===== config.mk =====
export PLATFORM = asap7
export DESIGN_NAME = rp_sd_arbiter
export DESIGN_NICKNAME = d
export VERILOG_FILES = /design/src/rtl/rp_sd_arbiter.sv
export SDC_FILE = /design/constraint.sdc
export NUM_CORES = 1
export LEC_CHECK = 0
export BUFFER_PORTS_ARGS = -buffer_cell BUFx2_ASAP7_75t_R
export CAP_MARGIN = 20
export CORE_MARGIN = 2
export CORE_UTILIZATION = 43
export CORNER = WC
export DETAILED_ROUTE_END_ITERATION = 8
export PLACE_DENSITY_LB_ADDON = 0.05
export SLEW_MARGIN = 20
export SYNTH_ARGS = -nofsm -noshare
export SYNTH_HDL_FRONTEND = slang
export SYNTH_SLANG_ARGS = --single-unit

===== constraint.sdc =====
# times in ps, capacitances in fF
create_clock -name clk -period 1465 [get_ports clk]
set_input_delay 73.25 -clock clk [delete_from_list [all_inputs] [get_ports clk]]
set_output_delay 73.25 -clock clk [all_outputs]
set_load 2 [all_outputs]

===== src/rtl/rp_sd_arbiter.sv =====
// Round-robin arbiter granting the shared SD controller to one of eight RP drives.
// Latches the winner's operation/address, pulses start, acks on completion, with a watchdog.
module rp_sd_arbiter #(
  parameter logic [23:0] TIMEOUT = 24'd10_000_000
) (
  input  logic         clk,
  input  logic         rst,
  input  logic         clr,
  input  logic [7:0]   rpSDREQ,
  input  logic [23:0]  rpSDOP,
  input  logic [167:0] rpSDLSA,
  input  logic         sdDONE,
  output logic [7:0]   rpSDACK,
  output logic         sdSTART,
  output logic [2:0]   sdOP,
  output logic [20:0]  sdLSA,
  output logic [2:0]   sdSCAN,
  output logic         arbBUSY,
  output logic         arbTIMEOUT
);

  typedef enum logic [2:0] {
    S_IDLE,
    S_START,
    S_WAIT,
    S_ACK,
    S_GAP
  } state_t;

  localparam logic [23:0] TMO_LAST = TIMEOUT - 24'd1;
  localparam logic [23:0] CNT_MAX  = 24'hFF_FFFF;

  state_t       r_state;
  logic [2:0]   r_last;
  logic [2:0]   r_scan;
  logic [2:0]   r_op;
  logic [20:0]  r_lsa;
  logic         r_start;
  logic [7:0]   r_ack;
  logic         r_busy;
  logic         r_timeout;
  logic [23:0]  r_count;

  state_t       w_state_next;
  logic [2:0]   w_last_next;
  logic [2:0]   w_scan_next;
  logic [2:0]   w_op_next;
  logic [20:0]  w_lsa_next;
  logic         w_start_next;
  logic [7:0]   w_ack_next;
  logic         w_busy_next;
  logic         w_timeout_next;
  logic [23:0]  w_count_next;

  logic [2:0]   w_op_arr  [8];
  logic [20:0]  w_lsa_arr [8];
  logic [7:0]   w_rot_req;
  logic [2:0]   w_win_ofs;
  logic [2:0]   w_winner;

  // Bit gi of w_rot_req is the drive gi+1 places after the last grant (mod 8).
  for (genvar gi = 0; gi < 8; gi++) begin : g_drive
    localparam logic [2:0] OFS = 3'(gi + 1);
    assign w_op_arr[gi]  = rpSDOP[3*gi +: 3];
    assign w_lsa_arr[gi] = rpSDLSA[21*gi +: 21];
    assign w_rot_req[gi] = rpSDREQ[r_last + OFS];
  end

  always_comb begin
    w_win_ofs = 3'd0;
    for (int i = 7; i >= 0; i--) begin
      if (w_rot_req[i]) begin
        w_win_ofs = 3'(i);
      end
    end
  end

  assign w_winner = r_last + w_win_ofs + 3'd1;

  always_comb begin
    w_state_next   = r_state;
    w_last_next    = r_last;
    w_scan_next    = r_scan;
    w_op_next      = r_op;
    w_lsa_next     = r_lsa;
    w_start_next   = 1'b0;
    w_ack_next     = 8'd0;
    w_timeout_next = r_timeout;
    w_count_next   = r_count;

    case (r_state)
      S_IDLE: begin
        if (|rpSDREQ) begin
          w_state_next = S_START;
          w_last_next  = w_winner;
          w_scan_next  = w_winner;
          w_op_next    = w_op_arr[w_winner];
          w_lsa_next   = w_lsa_arr[w_winner];
          w_start_next = 1'b1;
        end
      end
      S_START: begin
        w_count_next = 24'd0;
        w_state_next = S_WAIT;
      end
      S_WAIT: begin
        // Completion takes precedence over a watchdog expiry in the same cycle.
        if (sdDONE) begin
          w_state_next = S_ACK;
          w_ack_next   = 8'd1 << r_scan;
        end else if (r_count == TMO_LAST) begin
          w_state_next   = S_ACK;
          w_ack_next     = 8'd1 << r_scan;
          w_timeout_next = 1'b1;
        end else if (r_count != CNT_MAX) begin
          w_count_next = r_count + 24'd1;
        end
      end
      S_ACK: begin
        w_state_next = S_GAP;
      end
      S_GAP: begin
        w_state_next = S_IDLE;
      end
      default: begin
        w_state_next = S_IDLE;
      end
    endcase
  end

  assign w_busy_next = (w_state_next != S_IDLE);

  always_ff @(posedge clk or negedge rst) begin
    if (!rst) begin
      r_state   <= S_IDLE;
      r_last    <= 3'd7;
      r_scan    <= 3'd0;
      r_op      <= 3'd0;
      r_lsa     <= 21'd0;
      r_start   <= 1'b0;
      r_ack     <= 8'd0;
      r_busy    <= 1'b0;
      r_timeout <= 1'b0;
      r_count   <= 24'd0;
    end else if (clr) begin
      // The latched operation, address and scan index survive a massbus INIT.
      r_state   <= S_IDLE;
      r_last    <= 3'd7;
      r_start   <= 1'b0;
      r_ack     <= 8'd0;
      r_busy    <= 1'b0;
      r_timeout <= 1'b0;
      r_count   <= 24'd0;
    end else begin
      r_state   <= w_state_next;
      r_last    <= w_last_next;
      r_scan    <= w_scan_next;
      r_op      <= w_op_next;
      r_lsa     <= w_lsa_next;
      r_start   <= w_start_next;
      r_ack     <= w_ack_next;
      r_busy    <= w_busy_next;
      r_timeout <= w_timeout_next;
      r_count   <= w_count_next;
    end
  end

  assign rpSDACK    = r_ack;
  assign sdSTART    = r_start;
  assign sdOP       = r_op;
  assign sdLSA      = r_lsa;
  assign sdSCAN     = r_scan;
  assign arbBUSY    = r_busy;
  assign arbTIMEOUT = r_timeout;

endmodule

==> results of run 1 <==
==> cell usage after synthesis, types with 2 or more instances <==
cell         number
OA211x2          38
AO221x1          14
BUFx2            48
OR3x1            18
AO211x2          10
NOR3x1            2
AND2x2          105
BUFx3             8
AOI211x1         19
OR5x1             2
AND4x1           38
OR4x2             2
AND5x1            2
OR4x1            17
AO21x1           15
NOR2x1           15
XNOR2x2           5
AOI21x1          35
INVx1            59
AND3x1           63
DFFASRHQNx1      68
BUFx4f            2
OA21x2           59
OR2x2            14
NAND2x1          30
XOR2x2            7
BUFx6f            3
OAI21x1           8
==> worst max-delay path, stage by stage, from the launching register on <==
cell and delay [ps]:
DFFASRHQNx1 167, INVx1 89, OA211x2 92, AOI211x1 36, AOI21x1 33, AND2x2 45, OA211x2 47, OR3x1 52
FAx1 140, BUFx6f 108, AND2x2 69, OA21x2 36, OA211x2 51, AO221x1 50
==> metrics by stage <==
stage / instances / utilization (%) / area, µm²
6_report: 1097 / 55.3 / 111
4_1_cts: 1093 / 54.9 / 110
3_3_place_gp: 1074 / 53.9 / 108
2_1_floorplan: 783 / - / 91.9
5_1_grt: 1097 / 55.3 / 111
3_5_place_dp: 1076 / 54.1 / 109
==> routing by layer <==
| metal | wire length (µm) | up-vias | track usage, % |
|---|---|---|---|
| M7 | 0 | - | 0 |
| M5 | 216 | 2 | 4.63 |
| M4 | 414 | 166 | 7.22 |
| M3 | 1000 | 517 | 14.6 |
| M6 | 0 | 0 | 0 |
| M2 | 917 | 3885 | 17.9 |
| M1 | - | 3015 | - |
==> final cells by class <==
type                            count  area share, %
Clock buffer                       11           1.05
Clock inverter                      5          0.393
Inverter                           60           2.41
Multi-Input combinational cell    526           50.1
Sequential cell                    68           23.2
Tap cell                          104           2.73
Tie cell                           68           2.68
Timing Repair Buffer              255           17.5
==> repair_timing <==
item,CTS,global route
hold buffers,1,0
endpoints found under the hold margin,11,0
setup endpoints to repair,0,0
==> kinds of logic (layout without fill, tap and decap cells) <==
logic type      Yosys count  in the layout  share of synthesized area, %
fa+ha+maj                 1              1                         0.229
other cells               1             68                        0.0491
simple gates            313            313                          32.3
xor+xnor                 12             12                          2.16
compound gates          200            200                          27.9
buf+inv                 121            331                          8.44
flops                    68             68                          29.0
==> how the worst min path moves through the flow <==
stage / endpoint / slack, ps / cells past startpoint
3_5_place_dp: rpSDACK[5] / 100 / 1
2_1_floorplan: r_last[0] / 30 / 0
4_1_cts: r_last[1] / 12 / 2
6_report: r_last[1] / 15 / 2
3_3_place_gp: rpSDACK[5] / 102 / 1
5_1_grt: r_last[1] / 10 / 2
==> registers in the layout, summed over array words and instances, names as in the netlist <==
register    flops
sdSCAN          3
sdSTART         1
sdLSA          21
r_state         3
rpSDACK         8
r_count        24
arbBUSY         1
r_last          3
sdOP            3
arbTIMEOUT      1
==> results.md, run 1 <==
- Status: finished clean
- Max Freq: roughly 950 MHz
- Hold WS: 15.3 ps
- CP startpoint kind: flip-flop
- Grt ovf: 0
- FILL cells: approximately 1200
- CORE AREA: around 200 µm²
- Clock transition at the registers of the reported paths: 34 ps
- Maximum buffer depth of the clock tree: 2
- Largest net degree at the start of global routing: 99
- Clock Root Buffer: BUFx4
- Fin crit period: 1056 ps
- Top cells by area, synth: DFFASRHQNx1 (29%), AND2x2 (10%), OA21x2 (6.8%)
- Fin. max-slew vios: 0
- Die footprint: between 300 and 400 µm²
- Number of max-cap violations: 0
- Drt first pass iters: 4
- Cells on worst reg2reg path: 13
- # nets final: 1193
- Number of global-route vias before repair: 7037
- Initial DRC count: roughly 240
- Period utilization: just over 70%
- Nature of the critical path endpoint: flip-flop
- Hold path startpoint: clr
- Ys async rst share: between 90% and 100%
- Hpwl dp: 1.99 mm
- Average size of a mapped cell: 0.124 µm²
- GRT Total Usage: 8.87%
- Post-detailed-route count of antenna-violating nets: 0
- IO Port Bufs: 241
- Commonest cells after routing, fill and taps aside: BUFx2 (246), AND2x2 (105), DFFASRHQNx1 (68), TIEHIx1 (68), AND3x1 (63)
- Clk_skew: 7.10 ps
- DR vias/cell: 6.91
- Area leader, netlist: DFFASRHQNx1
- Drt total wl: 2.55 mm
- Min-delay worst type: input pin to flip-flop
- Register area: approximately 26 µm²
- Slew HR: 28.4%
- Critical path class: flip-flop to flip-flop
- Share of layout cells above drive strength 1: 52.3%
- Synth Flop Type: DFFASRHQNx1
- GP Congestion: 0.582
- Yosys Warn Count: 1
- Top cell type's share of synthesized area: 29.0%
- Chip width: 18.4 µm
- Vias: 7585
- DRC errors left: 0
- # Post-CTS Setup Buffers: 0
- First-pass GRT wire length: 3.87 mm
- Worst setup margin: 409 ps
- Unrepaired setup endpoints after global routing: no
- Worst path arrival time: 1139 ps
- Flops & latches, synth: 68
- Area grow syn2layout: 24.9%
- Row Count: 52
- Worst reg-to-reg setup slack: between 400 and 500 ps
- Post-CTS Resized: 0
- R2r endpoint: sdLSA[18]
- Final setup viols: 0
- # diodes: 0
- Slew @ Worst Pin: 229 ps
- Clock latency on the worst-skew pair: 92 ps
- FF-to-FF Start: r_last[0]
- Max Fanout on Critical Path: 98
- H-Tree Level Count: 3
- Gate Count Post-Synth: 716
- Boundary pin count: 242
- Syn Std Cell Area: ~89 µm²
- Number of library cell types mapped by synthesis: 38
- Register area share after synthesis: 29.0%
- Most common cell after layout, fill and taps aside: BUFx2
- Worst slack at placement: 418 ps
- Critical Path End: sdLSA[18]
- Final hold violation count: 0
- CP required: 1548 ps
- Crit path launch: r_last[0]
- Initial core utilization: approximately 44%
- Routed length per instance: 2.32 µm
- Setup tns final: 0 ps
- Clk sink count: 68
- CTS tree: done
- Multi-input gate area: 55.7 µm²
- Die height: 18.4 µm
- CTS Buf Count: 9
Power of run 1 is not shown: default switching activity piles up to over one toggle a cycle in this logic, so the estimate is an artifact.
==> run 2: changes to the inputs <==
--- a/config.mk
+++ b/config.mk
@@ -5,6 +5,7 @@
 export SDC_FILE = /design/constraint.sdc
 export NUM_CORES = 1
 export LEC_CHECK = 0
+export ABC_AREA = 1
 export BUFFER_PORTS_ARGS = -buffer_cell BUFx2_ASAP7_75t_R
 export CAP_MARGIN = 20
 export CORE_MARGIN = 2
==> constraint.sdc (replaced) <==
# times in ps, capacitances in fF
create_clock -name clk -period 970 [get_ports clk]
set_input_delay 48.5 -clock clk [delete_from_list [all_inputs] [get_ports clk]]
set_output_delay 48.5 -clock clk [all_outputs]
set_load 2 [all_outputs]
==> run 2 against run 1 <==
  * The flow now finishes with violations (max-slew violations)
  * First-iteration DRC count shrank 35%
  * Routed wire length grew 32%
  * Hold slack lost 8.7 ps
  * Area after synthesis grew 27%
  * Register-to-register slack lost 350 ps
  * Die area grew 21%
  * Non-clock buffer count grew 19
  * Via count grew 23%
  * Utilization shrank 2.2 points
==> results.md, run 2 <==
- Status: complete, but fails checks
- Violated checks: max-slew violations
- Simple-Gate Fraction of Synth Area: 31.8% (-0.50 points)
- Synth Flop Type: DFFASRHQNx1
- Period utilization: 93.5% (+21 points)
- H-Tree Level Count: 3 (unchanged)
- Drt total wl: 3.37 mm (+32%)
- Drt first pass iters: 4 (unchanged)
- Hpwl dp: 2.72 mm (+37%)
- Routed length per instance: 2.62 µm (+13%)
- CORE AREA: 257 µm² (+28%)
- Row Count: 59 (+13%)
- Number of max-cap violations: 0 (unchanged)
- Slew @ Worst Pin: 427 ps (+198 ps)
- Syn Std Cell Area: 113 µm² (+27%)
- Min-delay worst type: input pin to asynchronous set/reset pin
- Max Freq: 1100 MHz (+16%)
- CP startpoint kind: flip-flop
- Max Fanout on Critical Path: 25 (-74%)
- Maximum buffer depth of the clock tree: 2 (unchanged)
- Nature of the critical path endpoint: flip-flop
- Commonest cells after routing, fill and taps aside: BUFx2 (251), OAI21x1 (171), AOI21x1 (122)
- Final hold violation count: 0 (unchanged)
- Clk_skew: 7.45 ps (+0.352 ps)
- Register area share after synthesis: 22.7% (-6.2 points)
- Number of library cell types mapped by synthesis: 33 (-13%)
- Number of global-route vias before repair: 8419 (+20%)
- Fin crit period: 907 ps (-149 ps)
- Worst path arrival time: 968 ps (-171 ps)
- Gate Count Post-Synth: 884 (+23%)
- Fin. max-slew vios: 98 (+98)
- DR vias/cell: 7.27 (+5.2%)
- Ys async rst share: 100% (unchanged)
- Critical path class: flip-flop to flip-flop
- Die footprint: 410 µm² (+21%)
- Family with the most delay on the worst path: simple AND/OR/NAND/NOR gates
- Count leader, synth: OAI21x1
- Crit path launch: r_last[0]
- Most common cell after layout, fill and taps aside: BUFx2
- Multi-input gate area: 77.4 µm² (+39%)
- Post-detailed-route count of antenna-violating nets: 0 (unchanged)
- Initial DRC count: 156 (-35%)
- Largest register FFs: 24 (unchanged)
- Unrepaired setup endpoints after global routing: no
- Worst path cell trace: BUFx2 > AND2x2 > NOR2x1 > NAND2x1 > AOI21x1 > AO21x1 > AND2x2 > INVx1 > OA21x2 > OR3x1 > FAx1 > XOR2x2 > INVx1 > XOR2x2 > AND2x2 > BUFx5 > OAI21x1 > NAND3x1
- Clock Root Buffer: BUFx4
- DRC errors left: 0 (unchanged)
- Largest net degree at the start of global routing: 59 (-40%)
- # nets final: 1368 (+15%)
- Area leader, netlist: DFFASRHQNx1
- Setup tns final: 0 ps (unchanged)
- Grt ovf: 0 (unchanged)
- Top cells by area, synth: DFFASRHQNx1 (23%), OAI21x1 (18%), NAND3x1 (17%)
- First-pass GRT wire length: 5.03 mm (+30%)
- Biggest register: r_count
- CTS tree: done
- Vias: 9354 (+23%)
- Clk sink count: 68 (unchanged)
- Average size of a mapped cell: 0.128 µm² (+3.2%)
- Crit path buf inv count: 4 (+2)
- Compound-Gate Fraction of Synth Area: 33.9% (+6.0 points)
- GP Congestion: 0.565 (-2.9%)
- CP required: 1031 ps (-517 ps)
- Yosys Warn Count: 1 (unchanged)
- Adder-cell share of the synthesized area: 0.180% (-0.049 points)
- CTS Buf Count: 9 (unchanged)
- # diodes: 0 (unchanged)
- Post-CTS Resized: 0 (unchanged)
- Main combinational cell family by area after synthesis: compound AO/OA/AOI/OAI gates
- Register area: 25.8 µm² (unchanged)
- Initial core utilization: 44.1% (-0.19 points)
- FILL cells: 1509 (+23%)
- GRT Total Usage: 9.72% (+0.85 points)
- Clock transition at the registers of the reported paths: 42 ps (+8 ps)
- FF-to-FF Start: r_last[0]
- Boundary pin count: 242 (unchanged)
- CP max-delay cell: DFFASRHQNx1
- Clock latency on the worst-skew pair: 95 ps (+3 ps)
- IO Port Bufs: 241 (unchanged)
- Most used cell, CP: AND2x2
- Flops & latches, synth: 68 (unchanged)
- Top cell type's share of synthesized area: 22.7% (-6.2 points)
- Share of layout cells above drive strength 1: 29.6% (-23 points)
- Die height: 20.2 µm (+10%)
- Synth top cells by count: OAI21x1 (171), AOI21x1 (122), NAND3x1 (121)
- Xor and xnor fraction of the mapped netlist area: 2.40% (+0.24 points)
- Slowest Stage Delay on Critical Path: 136 ps (-32 ps)
- Area grow syn2layout: 20.4%
- Slew HR: -33.4% (-62 points)
- Chip width: 20.2 µm (+10%)
- Final setup viols: 0 (unchanged)
## run 2: cell types whose count changed in the layout (fill, tap and decap cells not counted), moves of 19 or more
cell	change
AND2x2	-81
AND3x1	-42
AND4x1	-32
AOI21x1	+87
INVx1	+22
NAND2x1	+19
NAND3x1	+120
NOR2x1	+50
OA211x2	-38
OA21x2	-50
OAI21x1	+163
## run 2: what timing repair did
item | in CTS | in global routing
setup buffers | 0 | 0
setup endpoints to repair | 0 | 1
hold buffers | 3 | 0
hold endpoints to repair | 31 | 0
## run 2: per-layer routing
metal / up-vias / wire length, µm / global-route usage, %
M1: 3506 / - / -
M2: 5153 / 1310 / 22.6
M3: 570 / 1350 / 15.9
M4: 125 / 480 / 5.89
M5: 0 / 224 / 3.99
M6: 0 / 0 / 0
M7: - / 0 / 0
## run 2: path summary, 6_finish.rpt
path                                    end  cells after the start  slack (ps)
worst max-delay path               sdLSA[9]                     18          63
worst min-delay path                sdOP[2]                      3           7
worst max register to register     sdLSA[9]                     18          63
worst min register to register  r_count[23]                      1          83
max in group asynchronous         sdSCAN[2]                      6         725
min in group clk                  sdLSA[19]                      5           7
## run 2: final cells by class
cell class / instances / share of cell area (%)
multi-input cells: 660 / 56.6
flip-flops and latches: 68 / 18.9
clock inverters: 7 / 0.822
repair buffers: 274 / 15.6
clock buffers: 9 / 0.672
well taps: 118 / 2.52
tie cells: 68 / 2.18
inverters: 82 / 2.68
## run 2: per-stage QoR
stage / cells / area, µm² / hold slack [ps] / util (%) / worst slack [ps]
6_report: 1286 / 137 / 6.60 / 53.1 / 63.0
5_1_grt: 1286 / 137 / 2.52 / 53.1 / 27.3
4_1_cts: 1283 / 136 / 4.04 / 52.9 / 52.3
3_5_place_dp: 1264 / 134 / 82.7 / 52.0 / 56.8
3_3_place_gp: 1261 / 133 / 82.2 / 51.7 / 63.3
2_1_floorplan: 951 / 116 / 5.66 / - / 110
## run 2: cell families after synthesis
group | after synthesis
flops | 68
buf+inv | 155
simple gates | 305
compound gates | 337
other cells | 1
xor+xnor | 17
fa+ha+maj | 1
## run 2: worst reg2reg max path, delay by kind of cell, from the launching register on
kind	cells	stage delay, ps
buf+inv	4	166
fa+ha+maj	1	37
xor+xnor	2	100
compound gates	4	171
flops	1	136
simple gates	7	263
Power of run 2 is left out for the same reason.
==> run 3: changes to the inputs <==
--- a/config.mk
+++ b/config.mk
@@ -9,10 +9,11 @@
 export BUFFER_PORTS_ARGS = -buffer_cell BUFx2_ASAP7_75t_R
 export CAP_MARGIN = 20
 export CORE_MARGIN = 2
-export CORE_UTILIZATION = 43
+export CORE_UTILIZATION = 50
 export CORNER = WC
 export DETAILED_ROUTE_END_ITERATION = 8
 export PLACE_DENSITY_LB_ADDON = 0.05
+export REMOVE_ABC_BUFFERS = 1
 export SLEW_MARGIN = 20
 export SYNTH_ARGS = -nofsm -noshare
 export SYNTH_HDL_FRONTEND = slang
==> run 3 against run 2 <==
  * The flow now finishes without violations
  * Critical path depth shrank 2
  * Hold slack lost 2.4 ps
  * Cell count shrank 0.31%
  * Clock skew shrank 1.0 ps
  * Register-to-register slack lost 19 ps
  * Maximum frequency shrank 2.0%
  * Die area shrank 11%
  * Clock-buffer cell count grew 1
  * Flip-flop and latch count is the same
  * Via count shrank 3.2%
  * Non-clock buffer count grew 4
==> results.md, run 3 (synthesis gave the netlist of run 2 again) <==
- Status: finished clean
- Clock latency on the worst-skew pair: 95 ps (about the same)
- Clk sink count: 68 (unchanged)
- Initial DRC count: 175 (+12%)
- # diodes: 0 (unchanged)
- CP required: 1033 ps (+2 ps)
- Largest net degree at the start of global routing: 69 (+17%)
- Die footprint: 363 µm² (-11%)
- Most common cell after layout, fill and taps aside: BUFx2
- # Post-CTS Setup Buffers: 0 (unchanged)
- Post-detailed-route count of antenna-violating nets: 0 (unchanged)
- Setup tns final: 0 ps (unchanged)
- Drt total wl: 2.90 mm (-14%)
- Hpwl dp: 2.32 mm (-15%)
- Max Freq: 1080 MHz (-2.0%)
- Drt first pass iters: 4 (unchanged)
- CORE AREA: 222 µm² (-14%)
- Boundary pin count: 242 (unchanged)
- Slowest Stage Delay on Critical Path: 153 ps (+17 ps)
- Routed length per instance: 2.26 µm (-14%)
- Max Fanout on Critical Path: 33 (+32%)
- GP Congestion: 0.583 (+3.1%)
- CP max-delay cell: DFFASRHQNx1
- Maximum buffer depth of the clock tree: 2 (unchanged)
- Vias: 9058 (-3.2%)
- H-Tree Level Count: 3 (unchanged)
- Worst path cell trace: INVx2 > NOR2x1 > NOR2x1 > OAI21x1 > AND2x2 > AOI21x1 > INVx1 > AOI21x1 > BUFx4 > BUFx6f > BUFx24 > BUFx24 > OAI21x1 > AOI21x1 > OAI21x1 > NAND3x1
- Min-delay worst type: input pin to flip-flop
- Final setup viols: 0 (unchanged)
- Grt ovf: 0 (unchanged)
- GRT Total Usage: 9.59% (-0.13 points)
- Largest register FFs: 24 (unchanged)
- IO Port Bufs: 241 (unchanged)
- CTS Buf Count: 9 (unchanged)
- Unrepaired setup endpoints after global routing: no
- Number of global-route vias before repair: 8304 (-1.4%)
- Clock Root Buffer: BUFx4
- Row Count: 55 (-6.8%)
- # nets final: 1372 (+0.29%)
- Clock transition at the registers of the reported paths: 38 ps (-3 ps)
- Number of max-cap violations: 0 (unchanged)
- Biggest register: r_count
- First-pass GRT wire length: 4.51 mm (-10%)
- Hold path startpoint: rpSDLSA[69]
- Initial core utilization: 51.1% (+7.0 points)
- Family with the most delay on the worst path: buffers and inverters
- Commonest cells after routing, fill and taps aside: BUFx2 (256), OAI21x1 (171), AOI21x1 (122)
- Slew HR: 23.9% (+57 points)
- DR vias/cell: 7.07 (-2.9%)
- Final hold violation count: 0 (unchanged)
- Worst path arrival time: 989 ps (+21 ps)
- Chip width: 19.1 µm (-5.8%)
- CTS tree: done
- Critical path class: flip-flop to flip-flop
- Share of layout cells above drive strength 1: 29.9% (+0.24 points)
- Area grow syn2layout: 21.1%
- Clk_skew: 6.41 ps (-1.04 ps)
- DRC errors left: 0 (unchanged)
- CP startpoint kind: flip-flop
- Slew @ Worst Pin: 243 ps (-183 ps)
- Crit path launch: r_last[0]
- Crit path buf inv count: 6 (+2)
- Period utilization: 95.5% (+2.0 points)
- Nature of the critical path endpoint: flip-flop
- FF-to-FF Start: r_last[0]
- Fin crit period: 926 ps (+18.9 ps)
- Die height: 19.1 µm (-5.8%)
- Fin. max-slew vios: 0 (-100%)
[run 3: routing by layer]
layer,vias up,track usage [%],routed length (µm)
M1,3514,-,-
M2,4822,20.0,991
M3,570,16.7,1250
M4,152,6.65,454
M5,0,4.33,207
M6,0,0,0
M7,-,0,0
[run 3: cell type report]
cell class / instances / area, µm²
Multi-Input combinational cell: 660 / 77.4
Inverter: 82 / 3.66
Fill cell: 1309 / 84.8
Tie cell: 68 / 2.97
Sequential cell: 68 / 25.8
Tap cell: 110 / 3.21
Timing Repair Buffer: 278 / 22.6
Clock inverter: 6 / 0.569
Clock buffer: 10 / 1.12
[run 3: repair_timing]
item	4_1_cts	5_1_grt
hold buffers	5	1
setup endpoints to repair	0	2
gates resized for setup	0	1
hold endpoints to repair	33	1
[run 3: path summary, 6_finish.rpt]
path	to	slack, ps	cells after the start
worst max-delay path	sdLSA[7]	44	16
worst min-delay path	sdLSA[6]	4	5
worst max register to register	sdLSA[7]	44	16
worst min register to register	r_count[23]	83	1
max in group asynchronous	sdLSA[15]	796	7
min in group asynchronous	r_last[0]	27	5
[run 3: worst reg2reg max path: stages, from the launching register on]
cell and delay (ps):
DFFASRHQNx1 153, INVx2 87, NOR2x1 49, NOR2x1 33, OAI21x1 24, AND2x2 37, AOI21x1 42, INVx1 46
AOI21x1 37, BUFx4 105, BUFx6f 59, BUFx24 46, BUFx24 66, OAI21x1 34, AOI21x1 26, OAI21x1 27
NAND3x1 25
[run 3: through the flow]
stage / setup WS, ps / std cells / hold slack, ps / utilization [%] / area, µm²
global placement: 61.7 / 1252 / 81.4 / 59.8 / 133
floorplan: -3380 / 878 / 5.66 / - / 110
finish: 44.0 / 1282 / 4.17 / 61.8 / 137
detailed placement: 52.5 / 1258 / 81.1 / 60.5 / 134
CTS: 46.0 / 1279 / 1.66 / 61.4 / 136
global route: 8.39 / 1282 / 0.611 / 61.8 / 137
Power of run 3 is left out for the same reason.
